--- src/rtl/id_ex_pkg.sv ---
// Shared definitions for the ID/EX pipeline stage: control-bundle bit layout and types.
package id_ex_pkg;

  localparam int unsigned CTRL_W = 10;

  localparam int unsigned REGDST    = 0;
  localparam int unsigned ALUSRC    = 1;
  localparam int unsigned MEMTOREG  = 2;
  localparam int unsigned REGWRITE  = 3;
  localparam int unsigned MEMREAD   = 4;
  localparam int unsigned MEMWRITE  = 5;
  localparam int unsigned BRANCH    = 6;
  localparam int unsigned ALUOP_LSB = 7;
  localparam int unsigned ALUOP_MSB = 9;

  typedef logic [CTRL_W-1:0] ctrl_t;

  localparam ctrl_t CTRL_NOP = '0;

endpackage

--- src/rtl/load_use_detect.sv ---
// Combinational load-use hazard compare between the load in EX and the instruction in ID.
module load_use_detect #(
  parameter int unsigned REG_ADDR_W  = 3,
  parameter int unsigned ZERO_REG_HW = 1
) (
  input  logic                  ex_valid,
  input  logic                  ex_mem_read,
  input  logic [REG_ADDR_W-1:0] ex_rt,
  input  logic                  id_valid,
  input  logic [REG_ADDR_W-1:0] id_rs,
  input  logic [REG_ADDR_W-1:0] id_rt,
  output logic                  hazard
);

  logic rt_match;
  logic zero_exempt;

  always_comb begin
    rt_match    = (ex_rt == id_rs) || (ex_rt == id_rt);
    // Hardwired r0 is never really written, so a load into it creates no dependence.
    zero_exempt = (ZERO_REG_HW != 0) && (ex_rt == '0);
    hazard      = ex_valid && ex_mem_read && id_valid && rt_match && !zero_exempt;
  end

endmodule

--- src/rtl/id_ex_stage.sv ---
// ID/EX pipeline register with valid bit, branch flush, load-use bubble/stall and
// a saturating bubble counter. State updates on the falling clock edge.
module id_ex_stage #(
  parameter int unsigned DATA_W      = 16,
  parameter int unsigned REG_ADDR_W  = 3,
  parameter int unsigned OP_W        = 3,
  parameter int unsigned CTRL_W      = 10,
  parameter int unsigned CNT_W       = 8,
  parameter int unsigned ZERO_REG_HW = 1
) (
  input  logic                  clk,
  input  logic                  rst,
  input  logic                  hit,
  input  logic                  flush,
  input  logic                  id_valid,
  input  logic [DATA_W-1:0]     id_pc_next,
  input  logic [CTRL_W-1:0]     id_ctrl,
  input  logic [OP_W-1:0]       id_opcode,
  input  logic [REG_ADDR_W-1:0] id_rs,
  input  logic [REG_ADDR_W-1:0] id_rt,
  input  logic [REG_ADDR_W-1:0] id_rd,
  input  logic [DATA_W-1:0]     id_rd1,
  input  logic [DATA_W-1:0]     id_rd2,
  input  logic [DATA_W-1:0]     id_imm,
  output logic                  ex_valid,
  output logic [DATA_W-1:0]     ex_pc_next,
  output logic [CTRL_W-1:0]     ex_ctrl,
  output logic [OP_W-1:0]       ex_opcode,
  output logic [REG_ADDR_W-1:0] ex_rs,
  output logic [REG_ADDR_W-1:0] ex_rt,
  output logic [REG_ADDR_W-1:0] ex_rd,
  output logic [DATA_W-1:0]     ex_rd1,
  output logic [DATA_W-1:0]     ex_rd2,
  output logic [DATA_W-1:0]     ex_imm,
  output logic                  hit_out,
  output logic                  stall_id,
  output logic [CNT_W-1:0]      bubble_cnt
);

  import id_ex_pkg::*;

  logic hazard;
  logic bubble;

  load_use_detect #(
    .REG_ADDR_W  (REG_ADDR_W),
    .ZERO_REG_HW (ZERO_REG_HW)
  ) u_load_use_detect (
    .ex_valid    (ex_valid),
    .ex_mem_read (ex_ctrl[MEMREAD]),
    .ex_rt       (ex_rt),
    .id_valid    (id_valid),
    .id_rs       (id_rs),
    .id_rt       (id_rt),
    .hazard      (hazard)
  );

  always_comb begin
    bubble   = flush || hazard;
    // A flush already discards the ID instruction, so holding IF/ID would be pointless.
    stall_id = hazard && hit && !flush;
  end

  always_ff @(negedge clk) begin
    if (rst) begin
      ex_valid   <= 1'b0;
      ex_pc_next <= '0;
      ex_ctrl    <= '0;
      ex_opcode  <= '0;
      ex_rs      <= '0;
      ex_rt      <= '0;
      ex_rd      <= '0;
      ex_rd1     <= '0;
      ex_rd2     <= '0;
      ex_imm     <= '0;
      hit_out    <= 1'b0;
      bubble_cnt <= '0;
    end else if (hit) begin
      ex_pc_next <= id_pc_next;
      ex_opcode  <= id_opcode;
      ex_rs      <= id_rs;
      ex_rt      <= id_rt;
      ex_rd      <= id_rd;
      ex_rd1     <= id_rd1;
      ex_rd2     <= id_rd2;
      ex_imm     <= id_imm;
      hit_out    <= 1'b1;
      if (bubble || !id_valid) begin
        ex_valid <= 1'b0;
        ex_ctrl  <= CTRL_W'(CTRL_NOP);
      end else begin
        ex_valid <= 1'b1;
        ex_ctrl  <= id_ctrl;
      end
      if (bubble && (bubble_cnt != '1)) begin
        bubble_cnt <= bubble_cnt + CNT_W'(1);
      end
    end
  end

endmodule

--- config.mk ---
export PLATFORM = ihp-sg13g2
export DESIGN_NAME = id_ex_stage
export DESIGN_NICKNAME = d
export VERILOG_FILES = /design/src/rtl/id_ex_pkg.sv /design/src/rtl/load_use_detect.sv /design/src/rtl/id_ex_stage.sv
export SDC_FILE = /design/constraint.sdc
export NUM_CORES = 1
export LEC_CHECK = 0
export BUFFER_PORTS_ARGS = -buffer_cell sg13g2_buf_2
export CAP_MARGIN = 20
export CORE_ASPECT_RATIO = 0.75
export CORE_MARGIN = 22
export CORE_UTILIZATION = 30
export DETAILED_ROUTE_END_ITERATION = 16
export GPL_TIMING_DRIVEN = 0
export PLACE_DENSITY_LB_ADDON = 0.05
export SYNTH_ARGS = -nofsm -noshare
export SYNTH_HDL_FRONTEND = slang
export SYNTH_SLANG_ARGS = --single-unit
--- constraint.sdc ---
create_clock -name clk -period 1.1 [get_ports clk]
set_input_delay 0 -clock clk [delete_from_list [all_inputs] [get_ports clk]]
set_output_delay 0 -clock clk [all_outputs]
set_load 0.05 [all_outputs]
==> flow_metrics.env, run 1 <==
export IMPL_dr_wl_metal3_microns=9407
export IMPL_synth_seq_area_share_pct=61.06
export IMPL_viasPerCell=4.582
export IMPL_grt_overflow=0
export IMPL_antenna_cells=0
export IMPL_drv_fanout=1
export IMPL_die_y_microns=182.8
export IMPL_vias=4467
export IMPL_cp_end_kind="flop"
export IMPL_r2r_cells=17
export IMPL_drc=0
export IMPL_drv_cap=0
export IMPL_synth_ff_type="dfrbpq_1"
export IMPL_worstMarginPinSlew_ns=0.2502
export IMPL_drive_above_1_share_pct=37.85
export IMPL_holdCritPathClass="in2out"
export IMPL_status="finished, violations left"
export IMPL_yosys_area_top_type_share_pct=61.06
export IMPL_hold_violations=0
export IMPL_grt_pass1_vias=4768
export IMPL_fillers=1376
export IMPL_r2r_end="bubble_cnt[4]"
export IMPL_ant_nets=0
export IMPL_seq_area_sq_mm=0.004877
export IMPL_clock_sinks=96
export IMPL_finalMaxSlewViolations=0
export IMPL_routed_wl_microns=22630
export IMPL_p_leak_nw=804.7
export IMPL_p_seq_share_pct=49.5
export IMPL_area_growth_pct=88.55
export IMPL_critPathKind="in2reg"
export IMPL_worst_slack_ns=-0.7804
export IMPL_r2r_start="ex_rt[2]"
export IMPL_route_detailed_wl_per_inst_microns=23.21
export IMPL_drt_iter0_drc=207
export IMPL_vdd_drop_max_mv=16.64
export IMPL_core_area_sq_mm=0.02515
export IMPL_finalSetupViolCount=114
export IMPL_clk_latency_ns=0.32
export IMPL_min_from="flush"
export IMPL_cts_tree="built"
export IMPL_start_util_pct=30.63
export IMPL_drtPass1Iterations=4
export IMPL_ff2ff_setup_slack_ns=-0.70
export IMPL_critPathArrivalTime_ns=1.52
export IMPL_required_ns=0.74
export IMPL_ys_warn_count=1
export IMPL_port_buffer_count=186
export IMPL_design_die_area_sq_mm=0.04186
export IMPL_cts_buffers=17
export IMPL_synthTopCellsByCount="168 x nand2_1, 96 x dfrbpq_1, 86 x a21oi_1"
export IMPL_relSlewSlack_pct=90.02
export IMPL_combPwrFrac_pct=11.6
export IMPL_num_tap_cells=0
export IMPL_synth_distinct_cells=24
export IMPL_num_rows=36
export IMPL_crit_fanout=3
export IMPL_fin_nets=1068
export IMPL_ys_seq_elements=96
export IMPL_h_tree_depth=4
export IMPL_gp_congestion=0.5596
export IMPL_die_w_microns=229.0
export IMPL_dpl_hpwl_microns=16820
export IMPL_hold_depth=3
export IMPL_antenna_found_initial=0
export IMPL_tns_ns=-12.14
export IMPL_metal4_length_microns=171
export IMPL_gr_usage_all_layers_pct=7.141
export IMPL_hold_end="stall_id"
export IMPL_p_total_mw=10.22
export IMPL_swShare_pct=21.61
export IMPL_finalClockSkew_ns=0.01190
export IMPL_clkPwrFrac_pct=38.9
export IMPL_cts_hold_buf=0
export IMPL_power_internal_mw=8.011
export IMPL_synth_area_leaders="dfrbpq_1 61%, nand2_1 16%, a21oi_1 10%"
export IMPL_grt_pass1_wl_microns=33700
export IMPL_drt_metal2_wl_microns=13050
export IMPL_yosysTopAreaCell="dfrbpq_1"
export IMPL_grt_max_degree=17
export IMPL_ios=188
export IMPL_yosysMostFrequentCell="nand2_1"
export IMPL_syn_area_sq_mm=0.007702
export IMPL_ctsRootBufferMaster="buf_8"
export IMPL_p_switching_mw=2.209
export IMPL_synthCells=460
export IMPL_multi_input_area_sq_mm=0.002709
export IMPL_syn_avg_cell_area_sq_um=16.74
export IMPL_power_density_mw_per_mm2=703.8
export IMPL_clockBufferDepth=2
export IMPL_failed_checks="max-fanout violations, negative setup slack"
export IMPL_rsz0062_at_grt="true"
export IMPL_path_clk_slew_ns=0.02
export IMPL_start_kind="input port"
final cells by class:
| class | instances | area share, % |
|---|---|---|
| sequential | 96 | 33.58 |
| timing repair buffer | 309 | 30.92 |
| multi-input combinational | 315 | 18.65 |
| clock buffer | 17 | 5.160 |
| tie | 96 | 4.798 |
| clock inverter | 96 | 3.598 |
| buffer | 30 | 2.636 |
| inverter | 16 | 0.6497 |
critical path, stage by stage:
cell	delay, ns
buf_8	0.06
xor2_1	0.10
nor3_2	0.17
o21ai_1	0.10
buf_4	0.09
buf_1	0.08
buf_8	0.08
buf_8	0.07
buf_8	0.07
buf_8	0.07
buf_8	0.07
buf_8	0.07
buf_8	0.07
buf_8	0.07
buf_8	0.07
buf_8	0.07
a21oi_2	0.07
mux2_1	0.16
how the worst max path moves through the flow:
stage	startpoint	to	slack [ns]	cells past startpoint
floorplan	ex_rt[2]	stall_id	-0.42	5
global placement	id_rs[2]	ex_ctrl[2]	-0.55	8
detailed placement	id_rs[2]	ex_ctrl[2]	-0.86	10
CTS	ex_rt[0]	stall_id	-0.72	7
global route	id_rs[2]	bubble_cnt[4]	-0.81	18
finish	id_rs[2]	bubble_cnt[4]	-0.78	18
power groups by stage:
stage / clock (mW) / combinational, mW / sequential [mW]
after global placement: 0.376 / 0.820 / 5.00
after global routing: 4.35 / 1.27 / 5.06
final: 3.98 / 1.19 / 5.06
after CTS: 4.01 / 1.15 / 5.06
after detailed placement: 0.376 / 0.849 / 5.01
after floorplan: 0.376 / 0.249 / 5.26
through the flow:
| stage | setup slack, ns | util (%) | hold slack, ns | area, sq um | instances |
|---|---|---|---|---|---|
| final | -0.7804 | 57.75 | 0.2576 | 14520 | 975 |
| after global routing | -0.8128 | 57.75 | 0.2778 | 14520 | 975 |
| after detailed placement | -0.8592 | 41.49 | 0.2787 | 10430 | 771 |
| after global placement | -0.5498 | 40.63 | 0.2724 | 10220 | 741 |
| after floorplan | -0.4214 | - | 0.06745 | 8529 | 555 |
| after CTS | -0.7243 | 56.46 | 0.2629 | 14200 | 955 |
flip-flops by register name (all words and copies together) (netlist names), 8 cells and up:
register	flops
ex_imm	16
ex_pc_next	16
ex_rd2	16
ex_rd1	16
ex_ctrl	10
bubble_cnt	8
per-layer routing:
| metal | vias up | part of all wire, % | global-route usage [%] |
|---|---|---|---|
| Metal1 | 2508 | - | - |
| Metal2 | 1926 | 58 | 18.53 |
| Metal3 | 33 | 42 | 10.87 |
| Metal4 | 0 | 0.76 | 0 |
| Metal5 | - | 0 | 0 |
cell usage in the layout, fill, tap and decap left out, types with 2 or more instances in the layout:
cell type,instances
nand2_1,167
buf_8,124
inv_1,110
buf_2,104
dfrbpq_2,96
tiehi,96
buf_1,95
a21oi_1,82
buf_16,19
buf_4,14
o21ai_1,14
nor2_1,8
xor2_1,6
nor2b_1,6
mux2_1,5
a21oi_2,4
nand3_1,4
nor3_2,3
and4_1,2
nor3_1,2
a21o_1,2
nand4_1,2
and2_1,2
timing repair:
action	4_1_cts	5_1_grt
resized for setup	351	31
pin swaps	12	5
setup endpoints to repair	192	142
setup buffers	72	26
cell families after synthesis:
logic type             count (synthesis)  synth area share, %
other                                  1              0.09423
flip-flops                            96                61.06
AND/OR/NAND/NOR                      201                19.81
XOR/XNOR                               6                1.131
AO/OA/AOI/OAI                        103                12.30
buffers and inverters                 48                4.429
multiplexers                           5                1.178
Power figures use the tool's default switching activity.
==> run 2: changes to the inputs <==
Clock period 1.1 ns to 2.1 ns, I/O delays scaled along.
==> run 2 against run 1 <==
The flow still finishes with violations (max-fanout violations, negative setup slack). Global-route usage shrank 0.14 points. Power shrank 50%. Count of clock-buffer cells in the layout is the same. Core utilization shrank 11 points. Die area is the same. Largest cell class unchanged.
==> flow_metrics.env, run 2 (same netlist as run 1, synthesis figures left out) <==
export IMPL_cts_buffers=17
export IMPL_finalMaxSlewViolations=0
export IMPL_antenna_cells=0
export IMPL_cp_depth=6
export IMPL_cp_endpoint="stall_id"
export IMPL_finalClockSkew_ns=0.008604
export IMPL_hold_violations=0
export IMPL_crit_buf_inv=2
export IMPL_metal4_length_microns=102
export IMPL_die_y_microns=182.8
export IMPL_vias=4153
export IMPL_drv_cap=0
export IMPL_top_usage_layer="Metal2"
export IMPL_viasPerCell=4.625
export IMPL_power_density_mw_per_mm2=437.4
export IMPL_worst_slack_ns=-0.1372
export IMPL_relSlewSlack_pct=91.87
export IMPL_ctsRootBufferMaster="buf_8"
export IMPL_worstMarginPinSlew_ns=0.2039
export IMPL_drt_metal2_wl_microns=12710
export IMPL_cts_hold_buf=0
export IMPL_num_rows=36
export IMPL_grt_pass1_wl_microns=32420
export IMPL_grt_overflow=0
export IMPL_ios=188
export IMPL_fillers=1603
export IMPL_num_tap_cells=0
export IMPL_required_ns=2.10
export IMPL_h_tree_depth=4
export IMPL_slowest_stage="dfrbpq_2"
export IMPL_use_metal2_pct=17.84
export IMPL_rsz0062_at_grt="true"
export IMPL_grt_use_metal4_pct=0
export IMPL_fin_nets=991
export IMPL_antenna_found_initial=0
export IMPL_crit_start="ex_rt[1]"
export IMPL_cts_tree="built"
export IMPL_crit_fanout=5
export IMPL_seq_area_sq_mm=0.004708
export IMPL_post_place_ws_ns=-0.5163
export IMPL_ff2ff_setup_slack_ns=0.72
export IMPL_metal3_usage_pct=10.91
export IMPL_p_leak_nw=883.1
export IMPL_clock_sinks=96
export IMPL_grt_max_degree=17
export IMPL_start_util_pct=30.63
export IMPL_path_common_cell="nor3_2"
export IMPL_critical_path_top_delay_family="simple AND/OR/NAND/NOR gates"
export IMPL_r2r_cells=9
export IMPL_vdd_drop_max_mv=5.861
export IMPL_critPathKind="reg2out"
export IMPL_timing_hold_ws_ns=0.2338
export IMPL_postPlaceCellArea_sq_mm=0.01031
export IMPL_dpl_hpwl_microns=17440
export IMPL_crit_path_max_incr_delay_ns=0.20
export IMPL_route_detailed_wl_per_inst_microns=24.58
export IMPL_tns_ns=-0.1372
export IMPL_final_common_cell="buf_2"
export IMPL_crit_chain="xor2_1, nor3_2, o21ai_1, buf_4, nor3_2, buf_8"
export IMPL_critPathArrivalTime_ns=2.24
export IMPL_stdcell_area_sq_mm=0.01178
export IMPL_start_kind="flop"
export IMPL_drt_iter0_drc=108
export IMPL_ant_nets=0
export IMPL_path_clk_slew_ns=0.03
export IMPL_finalSetupViolCount=1
export IMPL_p_total_mw=5.153
export IMPL_final_cell_mix="190 x buf_2, 168 x nand2_1, 110 x inv_1"
export IMPL_port_buffer_count=186
export IMPL_holdCritPathClass="in2out"
export IMPL_r2r_start="ex_rt[1]"
export IMPL_area_growth_pct=52.98
export IMPL_r2r_end="ex_ctrl[4]"
export IMPL_routed_wl_microns=22070
export IMPL_clk_latency_ns=0.31
export IMPL_status="finished, violations left"
export IMPL_drc=0
export IMPL_die_w_microns=229.0
export IMPL_drv_fanout=1
export IMPL_gp_congestion=0.5457
export IMPL_dr_wl_metal3_microns=9265
export IMPL_drive_above_1_share_pct=24.72
export IMPL_design_die_area_sq_mm=0.04186
export IMPL_core_area_sq_mm=0.02515
export IMPL_gr_usage_all_layers_pct=6.999
export IMPL_clockBufferDepth=2
export IMPL_drtPass1Iterations=4
export IMPL_grt_pass1_vias=4401
export IMPL_failed_checks="max-fanout violations, negative setup slack"
export IMPL_multi_input_area_sq_mm=0.002673
export IMPL_cp_end_kind="output pin"
==> run 2: cell types whose count changed in the layout (fill, tap and decap cells not counted) <==
cell      previous run  this run
dfrbpq_2            96         3
buf_1               95        66
nor4_2               1         0
buf_8              124         3
buf_2              104       190
buf_16              19        17
nor4_1               0         1
buf_4               14         3
nand2_1            167       168
nand2_2              1         0
a21oi_1             82        86
a21oi_2              4         0
dfrbpq_1             0        93
==> run 2: worst register-to-register path: cells and delay by family (launching register included) <==
family	cells	stage delay [ns]
flip-flops	1	0.20
AO/OA/AOI/OAI	2	0.17
buffers and inverters	4	0.49
AND/OR/NAND/NOR	3	0.39
==> run 2: worst min path at each step <==
stage	startpoint	to	slack, ns	cells after the start
after floorplan	flush	stall_id	0.07	1
after global placement	ex_ctrl[2]	ex_ctrl[2]	0.27	2
after detailed placement	flush	stall_id	0.28	3
after CTS	flush	stall_id	0.24	3
after global routing	flush	stall_id	0.25	3
final	flush	stall_id	0.23	3
==> run 2: where the power goes <==
part	total (mW)	internal, mW	switching, mW
logic	0.447	0.150	0.297
registers	2.61	2.58	0.0289
clock network	2.10	1.28	0.817
total	5.15	4.01	1.14
==> run 2: through the flow <==
step                util, %  instances
detailed placement    41.00        771
global placement      40.13        741
floorplan                 -        555
CTS                   46.97        901
finish                46.85        898
global route          46.85        898
==> run 2: per-layer routing <==
metal   part of all wire, %  vias to the layer above
Metal1                    -                     2348
Metal2                   58                     1776
Metal3                   42                       29
Metal4                 0.46                        0
Metal5                    0                        -
==> run 2: layout make-up <==
class,count,share of cell area (%)
Clock buffer,17,6.360
Buffer,31,2.094
Multi-Input combinational cell,315,22.68
Tie cell,96,5.913
Timing Repair Buffer,231,17.75
Inverter,16,0.8007
Sequential cell,96,39.96
Clock inverter,96,4.435
==> run 2: repair_timing <==
| item | in CTS | in global routing |
|---|---|---|
| setup buffers | 20 | 3 |
| endpoints found under the setup margin | 23 | 15 |
| resized for setup | 14 | 5 |
| pin swaps | 10 | 8 |
==> run 3: changes to the inputs <==
Settings changed: CORE_ASPECT_RATIO 0.75 to default.
==> run 3 against run 2 <==
The flow still finishes with violations (max-fanout violations, negative setup slack). Via count decreased by 1.1%. Clock power about the same. Design area about the same. Setup slack improved by 0.033 ns. First-iteration DRC count increased by 24%. Worst hold slack about the same. Critical path depth unchanged. Cell count increased by 0.11%. Non-clock buffer count increased by 1. Largest cell class unchanged. Highest routed layer unchanged.
==> flow_metrics.env, run 3 (same netlist as run 1, synthesis figures left out) <==
export IMPL_status="finished, violations left"
export IMPL_failed_checks="max-fanout violations, negative setup slack"
export IMPL_die_y_microns=204.2
export IMPL_min_from="flush"
export IMPL_hold_depth=3
export IMPL_ff2ff_setup_slack_ns=0.64
export IMPL_drv_fanout=1
export IMPL_cp_end_kind="output pin"
export IMPL_grt_overflow=0
export IMPL_hold_violations=0
export IMPL_cts_tree="built"
export IMPL_path_clk_slew_ns=0.02
export IMPL_hold_end="stall_id"
export IMPL_fin_cells=899
export IMPL_design_die_area_sq_mm=0.04171
export IMPL_worstMarginPinSlew_ns=0.2187
export IMPL_grt_max_degree=17
export IMPL_finalMaxSlewViolations=0
export IMPL_area_growth_pct=53.00
export IMPL_gp_congestion=0.5720
export IMPL_cts_hold_buf=0
export IMPL_final_common_cell="buf_2"
export IMPL_clockBufferDepth=2
export IMPL_routed_wl_microns=21410
export IMPL_seq_area_sq_mm=0.004708
export IMPL_crit_fanout=4
export IMPL_core_area_sq_mm=0.02538
export IMPL_die_w_microns=204.2
export IMPL_drive_above_1_share_pct=24.36
export IMPL_relSlewSlack_pct=91.28
export IMPL_start_util_pct=30.35
export IMPL_r2r_end="ex_ctrl[0]"
export IMPL_ant_nets=0
export IMPL_antenna_found_initial=0
export IMPL_drtPass1Iterations=4
export IMPL_drc=0
export IMPL_p_total_mw=5.130
export IMPL_drt_iter0_drc=134
export IMPL_grt_pass1_wl_microns=31840
export IMPL_placed_cells=771
export IMPL_ctsRootBufferMaster="buf_8"
export IMPL_critPathArrivalTime_ns=2.20
export IMPL_multi_input_area_sq_mm=0.002673
export IMPL_gr_usage_all_layers_pct=6.951
export IMPL_finalSetupViolCount=1
export IMPL_vdd_drop_max_mv=5.281
export IMPL_final_cell_mix="187 x buf_2, 168 x nand2_1, 110 x inv_1"
export IMPL_power_density_mw_per_mm2=435.3
export IMPL_ios=188
export IMPL_finalClockSkew_ns=0.007405
export IMPL_antenna_cells=0
export IMPL_worst_slack_ns=-0.1037
export IMPL_timing_hold_ws_ns=0.2335
export IMPL_critPathKind="reg2out"
export IMPL_tns_ns=-0.1037
export IMPL_clock_sinks=96
export IMPL_dpl_hpwl_microns=16990
export IMPL_r2r_cells=10
export IMPL_h_tree_depth=4
export IMPL_r2r_start="ex_rt[0]"
export IMPL_holdCritPathClass="in2out"
export IMPL_grt_pass1_vias=4405
export IMPL_vias=4108
export IMPL_rsz0062_at_grt="true"
export IMPL_num_rows=42
export IMPL_viasPerCell=4.570
export IMPL_required_ns=2.10
export IMPL_drv_cap=0
export IMPL_fin_nets=992
export IMPL_port_buffer_count=186
export IMPL_fillers=1661
export IMPL_start_kind="flop"
export IMPL_route_detailed_wl_per_inst_microns=23.81
export IMPL_clk_latency_ns=0.31
export IMPL_cts_buffers=17
export IMPL_num_tap_cells=0
export IMPL_p_leak_nw=888.5
[run 3: cell count changes in the layout (fill, tap and decap cells not counted), sizes merged]
| cell | before | now |
|---|---|---|
| buf | 279 | 280 |
[run 3: metrics by stage]
stage / instance area [sq um] / utilization [%] / setup slack [ns]
CTS: 11810 / 46.55 / -0.1744
detailed placement: 10310 / 40.63 / -0.4908
finish: 11780 / 46.44 / -0.1037
floorplan: 8404 / - / 0.02697
global route: 11780 / 46.44 / -0.2199
global placement: 10090 / 39.77 / -0.05338
[run 3: cell type report]
type	count	share of cell area, %
clock buffers	17	6.359
plain buffers	31	2.094
tie cells	96	5.912
flip-flops and latches	96	39.95
clock inverters	96	4.434
multi-input cells	315	22.68
inverters	16	0.8006
repair buffers	232	17.77
[run 3: critical path: stages, from the launching register on]
cell and delay (ns):
dfrbpq_2 0.20, xor2_1 0.12, nor3_2 0.12, o21ai_1 0.09, buf_4 0.09, nor3_2 0.11
buf_8 0.12
[run 3: worst max path at each step]
stage | depth (start not counted) | slack, ns | endpoint | start
4_1_cts | 7 | -0.17 | stall_id | ex_rt[2]
3_5_place_dp | 9 | -0.49 | ex_imm[14] | hit
2_1_floorplan | 5 | 0.03 | stall_id | ex_rt[0]
3_3_place_gp | 6 | -0.05 | ex_rd2[5] | hit
6_report | 6 | -0.10 | stall_id | ex_rt[2]
5_1_grt | 6 | -0.22 | stall_id | ex_rt[2]
[run 3: timing repair]
action / CTS / global route
setup buffers: 20 / 4
setup endpoints to repair: 24 / 6
pin swaps: 8 / 7
resized for setup: 14 / 2
[run 3: power by group]
group          total, mW  switching, mW  internal (mW)
registers           2.61         0.0289           2.58
clock network       2.08          0.794           1.28
logic              0.446          0.296          0.149
[run 3: metal layers]
layer | vias to the layer above | global-route usage (%) | routed length [microns]
Metal5 | - | 0 | 0
Metal4 | 0 | 0 | 193
Metal3 | 45 | 11.13 | 9363
Metal2 | 1711 | 17.36 | 11850
Metal1 | 2352 | - | -
